--- src/rtl/axi4_pkg.sv ---
// Shared AXI4 types, constants and helpers for the burst and lite managers.
package axi4_pkg;

    typedef enum logic [1:0] {
        RESP_OKAY   = 2'b00,
        RESP_EXOKAY = 2'b01,
        RESP_SLVERR = 2'b10,
        RESP_DECERR = 2'b11
    } resp_e;

    typedef enum logic [1:0] {
        BURST_FIXED = 2'b00,
        BURST_INCR  = 2'b01,
        BURST_WRAP  = 2'b10
    } burst_e;

    typedef enum logic [2:0] {
        S_IDLE,
        S_CHK,
        S_AW,
        S_W,
        S_B,
        S_AR,
        S_R,
        S_DONE
    } state_e;

    // AxSIZE encoding for a full-width beat of data_w bits.
    function automatic logic [2:0] size_from_width(input int unsigned data_w);
        return 3'($clog2(data_w / 8));
    endfunction

    // True when a burst of len+1 beats of 'bytes' each, starting at the
    // page offset addr_lo, runs past the end of its 4KB page.
    function automatic logic crosses_4k(input logic [11:0] addr_lo,
                                        input logic [7:0] len,
                                        input int unsigned bytes);
        int unsigned end_b;
        end_b = 32'(addr_lo) + (32'(len) + 32'd1) * bytes;
        return end_b > 32'd4096;
    endfunction

endpackage

--- src/rtl/axi4_master_timeout.sv ---
// Response watchdog: counts enabled cycles, restarts on clr or when disabled,
// and flags expiry on the TIMEOUT-th consecutive enabled cycle.
module axi4_master_timeout #(
    parameter int unsigned TIMEOUT = 1024
) (
    input  logic clk,
    input  logic rst,
    input  logic en,
    input  logic clr,
    output logic expired
);
    localparam int unsigned CW = $clog2(TIMEOUT + 1);

    logic [CW-1:0] cnt_q, cnt_d;

    assign expired = en && (cnt_q == CW'(TIMEOUT - 1));

    // Next count: hold at zero when idle or on progress, otherwise advance.
    always_comb begin
        cnt_d = cnt_q;
        if (!en || clr) begin
            cnt_d = '0;
        end else if (!expired) begin
            cnt_d = cnt_q + 1'b1;
        end
    end

    // Count register.
    always_ff @(posedge clk or posedge rst) begin
        if (rst) begin
            cnt_q <= '0;
        end else begin
            cnt_q <= cnt_d;
        end
    end

endmodule

--- src/rtl/axi4_burst_master.sv ---
// Command-driven AXI4 manager: one INCR burst outstanding at a time, with
// streamed write/read data, 4KB guard and B/R response timeout.
// Handshakes: a transfer happens on a rising ACLK edge where valid and ready
// are both high; a valid, once raised, is held with stable payload until then.
module axi4_burst_master
    import axi4_pkg::*;
#(
    parameter int unsigned ADDR_W  = 32,
    parameter int unsigned DATA_W  = 64,
    parameter int unsigned ID_W    = 4,
    parameter int unsigned MAX_LEN = 16,
    parameter int unsigned TIMEOUT = 1024
) (
    input  logic                ACLK,
    input  logic                ARESET,
    input  logic                cmd_valid,
    output logic                cmd_ready,
    input  logic                cmd_write,
    input  logic [ADDR_W-1:0]   cmd_addr,
    input  logic [7:0]          cmd_len,
    input  logic [ID_W-1:0]     cmd_id,
    input  logic                wdat_valid,
    output logic                wdat_ready,
    input  logic [DATA_W-1:0]   wdat_data,
    output logic                rdat_valid,
    input  logic                rdat_ready,
    output logic [DATA_W-1:0]   rdat_data,
    output logic                rdat_last,
    output logic                cmd_done,
    output logic [1:0]          cmd_resp,
    output logic                cmd_timeout,
    output logic [ID_W-1:0]     AWID,
    output logic [ADDR_W-1:0]   AWADDR,
    output logic [7:0]          AWLEN,
    output logic [2:0]          AWSIZE,
    output logic [1:0]          AWBURST,
    output logic                AWVALID,
    input  logic                AWREADY,
    output logic [DATA_W-1:0]   WDATA,
    output logic [DATA_W/8-1:0] WSTRB,
    output logic                WLAST,
    output logic                WVALID,
    input  logic                WREADY,
    input  logic [ID_W-1:0]     BID,
    input  logic [1:0]          BRESP,
    input  logic                BVALID,
    output logic                BREADY,
    output logic [ID_W-1:0]     ARID,
    output logic [ADDR_W-1:0]   ARADDR,
    output logic [7:0]          ARLEN,
    output logic [2:0]          ARSIZE,
    output logic [1:0]          ARBURST,
    output logic                ARVALID,
    input  logic                ARREADY,
    input  logic [ID_W-1:0]     RID,
    input  logic [DATA_W-1:0]   RDATA,
    input  logic [1:0]          RRESP,
    input  logic                RLAST,
    input  logic                RVALID,
    output logic                RREADY,
    output state_e              dbg_state
);
    localparam int unsigned       BYTES      = DATA_W / 8;
    localparam logic [2:0]        AX_SIZE    = size_from_width(DATA_W);
    localparam logic [ADDR_W-1:0] ALIGN_MASK = ~ADDR_W'(BYTES - 1);

    state_e            state_q, state_d;
    logic [ADDR_W-1:0] addr_q, addr_d;
    logic [7:0]        len_q, len_d;
    logic [ID_W-1:0]   id_q, id_d;
    logic              write_q, write_d;
    logic [8:0]        beat_q, beat_d;
    logic [1:0]        resp_q, resp_d;
    logic              timeout_q, timeout_d;
    logic              to_en, to_clr, to_expired;

    // Latched command fields drive both address channels; only one VALID rises.
    assign AWID      = id_q;
    assign AWADDR    = addr_q;
    assign AWLEN     = len_q;
    assign AWSIZE    = AX_SIZE;
    assign AWBURST   = BURST_INCR;
    assign ARID      = id_q;
    assign ARADDR    = addr_q;
    assign ARLEN     = len_q;
    assign ARSIZE    = AX_SIZE;
    assign ARBURST   = BURST_INCR;
    assign WDATA     = wdat_data;
    assign WSTRB     = '1;
    assign rdat_data = RDATA;
    assign cmd_resp  = resp_q;
    assign cmd_timeout = timeout_q;
    assign dbg_state = state_q;

    // Watchdog runs only while waiting on the subordinate; any beat restarts it.
    assign to_en  = (state_q == S_B) || (state_q == S_R);
    assign to_clr = (BVALID && BREADY) || (RVALID && RREADY);

    axi4_master_timeout #(.TIMEOUT(TIMEOUT)) u_timeout (
        .clk     (ACLK),
        .rst     (ARESET),
        .en      (to_en),
        .clr     (to_clr),
        .expired (to_expired)
    );

    // Next-state, datapath updates and handshake outputs.
    always_comb begin
        state_d    = state_q;
        addr_d     = addr_q;
        len_d      = len_q;
        id_d       = id_q;
        write_d    = write_q;
        beat_d     = beat_q;
        resp_d     = resp_q;
        timeout_d  = timeout_q;
        cmd_ready  = 1'b0;
        cmd_done   = 1'b0;
        AWVALID    = 1'b0;
        ARVALID    = 1'b0;
        WVALID     = 1'b0;
        WLAST      = 1'b0;
        wdat_ready = 1'b0;
        BREADY     = 1'b0;
        RREADY     = 1'b0;
        rdat_valid = 1'b0;
        rdat_last  = 1'b0;
        case (state_q)
            S_IDLE: begin
                // Gated by reset so nothing is offered while held in reset.
                cmd_ready = !ARESET;
                if (cmd_valid && cmd_ready) begin
                    addr_d    = cmd_addr & ALIGN_MASK;
                    len_d     = cmd_len;
                    id_d      = cmd_id;
                    write_d   = cmd_write;
                    resp_d    = RESP_OKAY;
                    timeout_d = 1'b0;
                    state_d   = S_CHK;
                end
            end
            S_CHK: begin
                beat_d = '0;
                if (({1'b0, len_q} >= 9'(MAX_LEN)) ||
                    crosses_4k(addr_q[11:0], len_q, BYTES)) begin
                    resp_d  = RESP_SLVERR;
                    state_d = S_DONE;
                end else begin
                    state_d = write_q ? S_AW : S_AR;
                end
            end
            S_AW: begin
                AWVALID = 1'b1;
                if (AWREADY) state_d = S_W;
            end
            S_W: begin
                WVALID     = wdat_valid;
                wdat_ready = WREADY;
                WLAST      = (beat_q == {1'b0, len_q});
                if (wdat_valid && WREADY) begin
                    beat_d = beat_q + 9'd1;
                    if (WLAST) state_d = S_B;
                end
            end
            S_B: begin
                if (to_expired) begin
                    resp_d    = RESP_DECERR;
                    timeout_d = 1'b1;
                    state_d   = S_DONE;
                end else begin
                    BREADY = 1'b1;
                    if (BVALID) begin
                        resp_d  = (BID == id_q) ? BRESP : RESP_SLVERR;
                        state_d = S_DONE;
                    end
                end
            end
            S_AR: begin
                ARVALID = 1'b1;
                if (ARREADY) state_d = S_R;
            end
            S_R: begin
                if (to_expired) begin
                    resp_d    = RESP_DECERR;
                    timeout_d = 1'b1;
                    state_d   = S_DONE;
                end else begin
                    RREADY     = rdat_ready;
                    rdat_valid = RVALID;
                    rdat_last  = RLAST;
                    if (RVALID && rdat_ready) begin
                        beat_d = beat_q + 9'd1;
                        if (RRESP > resp_q) resp_d = RRESP;
                        if (RID != id_q) resp_d = RESP_SLVERR;
                        if (RLAST) begin
                            if (beat_q != {1'b0, len_q}) resp_d = RESP_SLVERR;
                            state_d = S_DONE;
                        end
                    end
                end
            end
            S_DONE: begin
                cmd_done = 1'b1;
                state_d  = S_IDLE;
            end
            default: state_d = S_IDLE;
        endcase
    end

    // State and command registers; reset abandons any transaction silently.
    always_ff @(posedge ACLK or posedge ARESET) begin
        if (ARESET) begin
            state_q   <= S_IDLE;
            addr_q    <= '0;
            len_q     <= '0;
            id_q      <= '0;
            write_q   <= 1'b0;
            beat_q    <= '0;
            resp_q    <= RESP_OKAY;
            timeout_q <= 1'b0;
        end else begin
            state_q   <= state_d;
            addr_q    <= addr_d;
            len_q     <= len_d;
            id_q      <= id_d;
            write_q   <= write_d;
            beat_q    <= beat_d;
            resp_q    <= resp_d;
            timeout_q <= timeout_d;
        end
    end

endmodule

--- config.mk ---
export PLATFORM = ihp-sg13g2
export DESIGN_NAME = axi4_burst_master
export DESIGN_NICKNAME = d
export VERILOG_FILES = /design/src/rtl/axi4_pkg.sv /design/src/rtl/axi4_master_timeout.sv /design/src/rtl/axi4_burst_master.sv
export SDC_FILE = /design/constraint.sdc
export NUM_CORES = 1
export LEC_CHECK = 0
export ABC_AREA = 1
export BUFFER_PORTS_ARGS = -buffer_cell sg13g2_buf_4
export CAP_MARGIN = 10
export CORE_MARGIN = 20
export CORE_UTILIZATION = 37
export DETAILED_ROUTE_END_ITERATION = 7
export PLACE_DENSITY = 0.8
export SLEW_MARGIN = 15
export SYNTH_ARGS = -nofsm -noshare
export SYNTH_HDL_FRONTEND = slang
export SYNTH_HIERARCHICAL = 1
export SYNTH_SLANG_ARGS = --single-unit
--- constraint.sdc ---
create_clock -name ACLK -period 1.5 [get_ports ACLK]
set_input_delay 0.15 -clock ACLK [delete_from_list [all_inputs] [get_ports ACLK]]
set_output_delay 0.15 -clock ACLK [all_outputs]
set_load 0.01 [all_outputs]
### After elaboration in Yosys (flattened, before gate mapping)

Index checks and enable logic that the tools add are counted.

| word-level totals | value |
|---|---|
| register bits after elaboration | 68 |
| bits of input ports | 196 |
| output and inout port bits | 251 |
| word-level logic and storage cells | 112 |

| cells by class | value |
|---|---|
| add/sub/neg operators | 4 |
| order comparisons | 3 |
| equal/unequal tests | 25 |
| mux-type cells | 49 |
| reductions and logical operators | 22 |

Operators with widths:

| kind | count |
|---|---|
| 3-bit 2-to-1 mux | 12 |
| 9-bit 2-to-1 mux | 3 |
| 9-bit case mux with 3 select lines | 1 |
| 3-bit case mux with 8 select lines | 1 |
| 11-bit 2-to-1 mux | 2 |
| 2-bit 2-to-1 mux | 11 |
| 1-bit 2-to-1 mux | 17 |
| 2-bit != test, second input constant | 8 |
| 12-bit by 12-bit adder with 13-bit output | 1 |
| 13-bit greater-than comparator, second input constant | 1 |
| 3-bit == test, second input constant | 4 |
| 11-bit by 1-bit adder with 11-bit output, second input constant | 1 |
| 11-bit by 10-bit == test with 1-bit output, second input constant | 1 |
| 8-bit by 1-bit adder with 9-bit output, second input constant | 1 |
| 9-bit by 1-bit adder with 9-bit output, second input constant | 1 |
| 9-bit by 8-bit == test with 1-bit output | 1 |
| 9-bit by 8-bit != test with 1-bit output | 1 |
| 8-bit by 5-bit greater-or-equal comparator with 1-bit output, second input constant | 1 |
| 2-bit case mux with 4 select lines | 1 |
| 8-bit AND reduction | 1 |
| 3-bit by 2-bit == test with 1-bit output, second input constant | 2 |
| 1-bit logical AND | 6 |
| 3-bit by 2-bit != test with 1-bit output, second input constant | 2 |
| 5-bit AND reduction | 1 |
| 17 further kinds | 22 |

### Longest topological paths before layout

| depth | value |
|---|---|
| word-level depth | 9 |
| gate-level depth with buffers | 20 |
| gate-level depth less buffers | 20 |

### Cells and area by module

The synthesis kept the hierarchy.

Modules (own cells, without submodules):

| module | instances | cells each | area each (um^2) | seq. area each (um^2) |
|---|---|---|---|---|
| axi4_burst_master | 1 | 547 | 7,121.4 | 2,792.4 |
| axi4_master_timeout | 1 | 71 | 1,014.2 | 538.9 |

### Worst setup path before layout

OpenSTA, ideal clock, no wires.

| timing path | value |
|---|---|
| path kind | register to register |
| start point | reg u_timeout.cnt_q[0] |
| end point | reg u_timeout.cnt_q[8] |
| library setup time | 0.117 ns |
| data arrival time | 1.517 ns |
| data required time | 1.383 ns |
| setup slack | -0.134 ns |
| cell stages (with the launch flop) | 18 |
| path buffers | 1 |
| period minus slack after synthesis | 1.634 ns |
| cell sequence | dfrbpq_1 > nand2_2 > nor2_2 > nand3_1 > nor2_1 > nand2_1 > nor3_1 > inv_1 > nand2_1 > nor2_1 > inv_1 > o21ai_1 > nor2_1 > buf_1 > inv_1 > a21oi_1 > nand2_1 > nand2_1 |

| between the ends | value |
|---|---|
| cells in the longest elaborated chain, start to end | 8 |
| elaborated cells between the ends (all ways) | 14 |
| classes of those cells | 1 x add/sub; 2 x eq/ne; 6 x mux; 5 x reduce/logical |

Ends and longest elaborated chain:

| element | RTL line | RTL |
|---|---|---|
| start, declared | axi4_master_timeout.sv:14 | `logic [CW-1:0] cnt_q, cnt_d;` |
| start signal, assigned | axi4_master_timeout.sv:33 | `cnt_q <= cnt_d;` |
| 11-bit by 10-bit == test with 1-bit output * | axi4_master_timeout.sv:16 | `assign expired = en && (cnt_q == CW'(TIMEOUT - 1));` |
| 1-bit logical AND * | axi4_master_timeout.sv:16 |  |
| named net to_expired | axi4_burst_master.sv:75 | `logic to_en, to_clr, to_expired;` |
| 1-bit 2-to-1 mux * | axi4_burst_master.sv:166 | `if (to_expired) begin` |
| 1-bit 2-to-1 mux * | axi4_burst_master.sv:128 | `case (state_q)` |
| named net BREADY | axi4_burst_master.sv:47 | `output logic BREADY,` |
| 1-bit logical AND * | axi4_burst_master.sv:97 | `assign to_clr = (BVALID && BREADY) \|\| (RVALID && RREADY);` |
| 1-bit logical OR * | axi4_burst_master.sv:97 |  |
| named net to_clr | axi4_burst_master.sv:75 |  |
| 1-bit logical OR * | axi4_master_timeout.sv:21 | `if (!en \|\| clr) begin` |
| 2-bit != test (no line) or 11-bit 2-to-1 mux (tied branches) | n/a |  |

The timed path passes the listed nets; every way through them passes the cells marked *. The select of a mux whose other input is x is not followed.
A chain may end at the register's enable or synchronous reset.

### Final worst setup path

| timing path | value |
|---|---|
| start point | reg len_q[0] (netlist: ARLEN[0]) |
| end point | reg resp_q[0] (netlist: cmd_resp[0]) |

| between the ends | value |
|---|---|
| cells in the longest elaborated chain, start to end | 6 |
| elaborated cells between the ends (all ways) | 13 |
| classes of those cells | 2 x add/sub; 2 x order compare; 2 x eq/ne; 5 x mux; 2 x reduce/logical |

Ends and longest elaborated chain:

| element | RTL line | RTL |
|---|---|---|
| start, declared | axi4_burst_master.sv:69 | `logic [7:0] len_q, len_d;` |
| start signal, assigned | axi4_burst_master.sv:224 | `len_q <= len_d;` |
| 8-bit by 1-bit adder with 9-bit output or 9-bit by 8-bit != test with 1-bit output (tied branches) | axi4_pkg.sv:39, axi4_burst_master.sv:196 |  |
| 12-bit by 12-bit adder with 13-bit output or 2-bit 2-to-1 mux (tied branches) | axi4_pkg.sv:39, axi4_burst_master.sv:196 |  |
| 13-bit greater-than comparator or 2-bit 2-to-1 mux (tied branches) | axi4_pkg.sv:40, axi4_burst_master.sv:195 |  |
| 1-bit logical OR or 2-bit 2-to-1 mux (tied branches) | axi4_burst_master.sv:144, axi4_burst_master.sv:191 |  |
| 2-bit != test (no line) or 2-bit 2-to-1 mux (tied branches) | n/a |  |
| 5-bit AND reduction (no line) or 2-bit case mux with 4 select lines (tied branches) | n/a |  |
| end signal, assigned | axi4_burst_master.sv:228 | `resp_q <= resp_d;` |
| end, declared | axi4_burst_master.sv:73 | `logic [1:0] resp_q, resp_d;` |

Several ways; a longest one is shown, not always the timed one. The select of a mux whose other input is x is not followed.

==> impl_metrics.env <==
export IMPL_first_global_vias=4280
export IMPL_worstMarginPinSlew_ps=343.1
export IMPL_die_h_um=188.3
export IMPL_critPathTopFamily="simple AND/OR/NAND/NOR gates"
export IMPL_wl_metal2_um=10160
export IMPL_cts_htree_levels=4
export IMPL_path_buf_inv=1
export IMPL_slew_headroom_pct=86.32
export IMPL_io_pins=447
export IMPL_maxSlewViolCount=0
export IMPL_hold_violations=0
export IMPL_cts_root_buffer="buf_8"
export IMPL_finalSetupTns_ps=-2554
export IMPL_ant_nets=0
export IMPL_numCtsBuffers=17
export IMPL_final_common_cell="buf_4"
export IMPL_pre_cts_ws_ps=-203.4
export IMPL_place_congestion=0.6135
export IMPL_metal3_length_um=10160
export IMPL_yosysSeqAreaShare_pct=40.95
export IMPL_route_detailed_drc=0
export IMPL_period_share_pct=114.4
export IMPL_fin_util_pct=52.76
export IMPL_fanout_violations=1
export IMPL_slowest_stage="dfrbpq_2"
export IMPL_ys_seq_elements=68
export IMPL_setup_viol=24
export IMPL_syn_inst=618
export IMPL_worstSetupPathType="reg -> reg"
export IMPL_hpwl_um=17190
export IMPL_start_util_pct=38.31
export IMPL_antenna_cells=0
export IMPL_drtIter0Drc=219
export IMPL_grt_max_degree=17
export IMPL_cap_viol_max_count=0
export IMPL_viasPerCell=5.286
export IMPL_end_kind="flip-flop"
export IMPL_dr_pass1_iters=4
export IMPL_rows=38
export IMPL_worstReg2RegStart="ARLEN[0]"
export IMPL_num_vias=3975
export IMPL_worstPathArrival_ps=1890
export IMPL_layout_common_cells="buf_4 (165), buf_1 (109), dfrbpq_1 (58)"
export IMPL_cp_cell_sequence="buf_2, xnor2_1, nor2_2, a21oi_2, o21ai_1, nand2_1, nand2_1, nand2_1, nand2_2, nand2_2, nand2_2, nand2_2, nand2_2, nand2_2, nand2_2, nand2_2, nand2_2, nand3_1, nand2_2, nand2_1, nand2_1"
export IMPL_worstPathRequired_ps=1670
export IMPL_fmax_mhz=582.6
export IMPL_clk_latency_ps=290
export IMPL_gr_total_overflow=0
export IMPL_path_max_fanout=3
export IMPL_setup_worst_path_start="ARLEN[0]"
export IMPL_grt_pass1_wl_um=30790
export IMPL_cts_tree="done"
export IMPL_hold_start="cmd_addr[3]"
export IMPL_fin_skew_ps=2.878
export IMPL_antenna_found_initial=0
export IMPL_stdcell_count=752
export IMPL_synth_warnings=4
export IMPL_num_nets_final=935
export IMPL_dr_wl_metal4_um=701
export IMPL_syn_area_per_cell_sq_um=13.16
export IMPL_numPortBuffers=163
export IMPL_wire_per_inst_um=27.96
export IMPL_drive_gt1_share_pct=36.30
export IMPL_path_common_cell="nand2_2"
export IMPL_wirelength_um=21030
export IMPL_violations="fanout limit, setup timing"
export IMPL_clkSinkCount=68
export IMPL_pwr_density_cell_nw_per_um2=949.7
export IMPL_cts_reportedPaths_clkPinSlew_ps=30
export IMPL_taps=0
export IMPL_die_area_sq_um=35450
export IMPL_period_needed_ps=1717
export IMPL_syn_area_sq_um=8136
export IMPL_rsz0062_at_grt="true"
export IMPL_grt_usage_pct=7.784
export IMPL_coreArea_sq_um=21240
export IMPL_setup_ws_ps=-216.6
export IMPL_power_leakage_nw=726.0
export IMPL_hold_class="in -> reg"
export IMPL_synth_cell_type_count=29
export IMPL_holdBufCountCts=0
export IMPL_status="finished with violations"
export IMPL_ir_drop_uv=9590
export IMPL_start_kind="flip-flop"
export IMPL_dp_cells=694
export IMPL_die_width_um=188.3
export IMPL_areaGrowthSynthToFinish_pct=37.71
export IMPL_cts_path_max_buffers=2
export IMPL_max_stage_delay_ps=190
[synth_stat cells]
| cell | number | area (sq um) |
|---|---|---|
| inv_1 | 50 | 272.2 |
| nor2_1 | 44 | 319.3 |
| nand3b_1 | 3 | 38.10 |
| buf_8 | 2 | 47.17 |
| buf_4 | 1 | 14.52 |
| a21o_1 | 1 | 12.70 |
| a221oi_1 | 2 | 29.03 |
| and2_1 | 1 | 9.072 |
| xor2_1 | 13 | 188.7 |
| nor2b_1 | 9 | 81.65 |
| nand2_2 | 10 | 108.9 |
| nor4_1 | 4 | 43.55 |
| nor3_1 | 13 | 117.9 |
| a21oi_1 | 33 | 299.4 |
| nand4_1 | 6 | 65.32 |
| tielo | 1 | 7.258 |
| o21ai_1 | 11 | 99.79 |
| a22oi_1 | 4 | 43.39 |
| tiehi | 1 | 7.258 |
| mux2_1 | 31 | 562.5 |
| nor3_2 | 1 | 16.33 |
| buf_1 | 201 | 1459 |
| nand2b_1 | 17 | 154.2 |
| nand2_1 | 52 | 377.4 |
| dfrbpq_1 | 68 | 3331 |
| xnor2_1 | 13 | 188.7 |
| inv_2 | 1 | 7.258 |
| nor2_2 | 4 | 43.55 |
| nand3_1 | 21 | 190.5 |
[power by group]
part / total, mW / internal, mW / switching [mW]
logic: 4.60 / 2.45 / 2.14
registers: 3.74 / 3.34 / 0.407
clock network: 2.30 / 1.64 / 0.664
[flip-flops by register name (all words and copies together), names as in the netlist]
register         flops
ARID                 4
ARADDR              29
beat_q               9
write_q              1
dbg_state            3
cmd_timeout          1
ARLEN                8
u_timeout/cnt_q     11
cmd_resp             2
[cell type report]
type / instances / area (sq um)
clock buffers: 20 / 771.1
fillers: 1185 / 10030
inverters: 51 / 299.4
clock inverters: 12 / 65.32
tie cells: 24 / 174.2
multi-input cells: 293 / 3190
flip-flops and latches: 68 / 3349
repair buffers: 284 / 3355
[final timing paths]
kind | end | slack (ps) | cells past startpoint
setup / recovery | cmd_resp[0] | -220 | 21
hold / removal | ARADDR[3] | 30 | 3
setup reg to reg | cmd_resp[0] | -220 | 21
hold reg to reg | write_q | 310 | 2
max in group asynchronous | ARADDR[13] | 870 | 4
min in group asynchronous | u_timeout/cnt_q[1] | 130 | 2
[layer usage]
layer | track usage, % | part of all wire [%]
Metal3 | 13.72 | 48
Metal4 | 0.4010 | 3.3
Metal5 | 0 | 0.067
Metal2 | 17.41 | 48
[tightest hold or removal path, stage by stage]
cell and delay (ps):
buf_4 60, nor2_1 50, a21oi_1 30
[through the flow]
stage	total power, mW	hold slack (ps)	cell area [sq um]
final	10.64	34.25	11200
after global routing	11.23	32.10	11200
after CTS	10.55	18.44	11000
after detailed placement	8.137	297.5	9925
after global placement	8.036	293.7	9925
after floorplan	6.098	264.1	8335
[cells by family (layout without fill, tap and decap cells)]
family / Yosys count / count (layout) / share of synthesized area [%]
xor+xnor: 26 / 26 / 4.639
buf+inv: 255 / 367 / 22.12
other cells: 2 / 24 / 0.1784
compound gates: 51 / 51 / 5.953
simple gates: 185 / 185 / 19.25
mux: 31 / 31 / 6.914
flops: 68 / 68 / 40.95
[what timing repair did]
action / 4_1_cts / 5_1_grt
hold endpoints to repair: 0 / 0
gates resized for setup: 17 / 46
setup buffers: 23 / 6
pin swaps: 13 / 19
setup endpoints to repair: 24 / 30
Power figures use the tool's default switching activity.
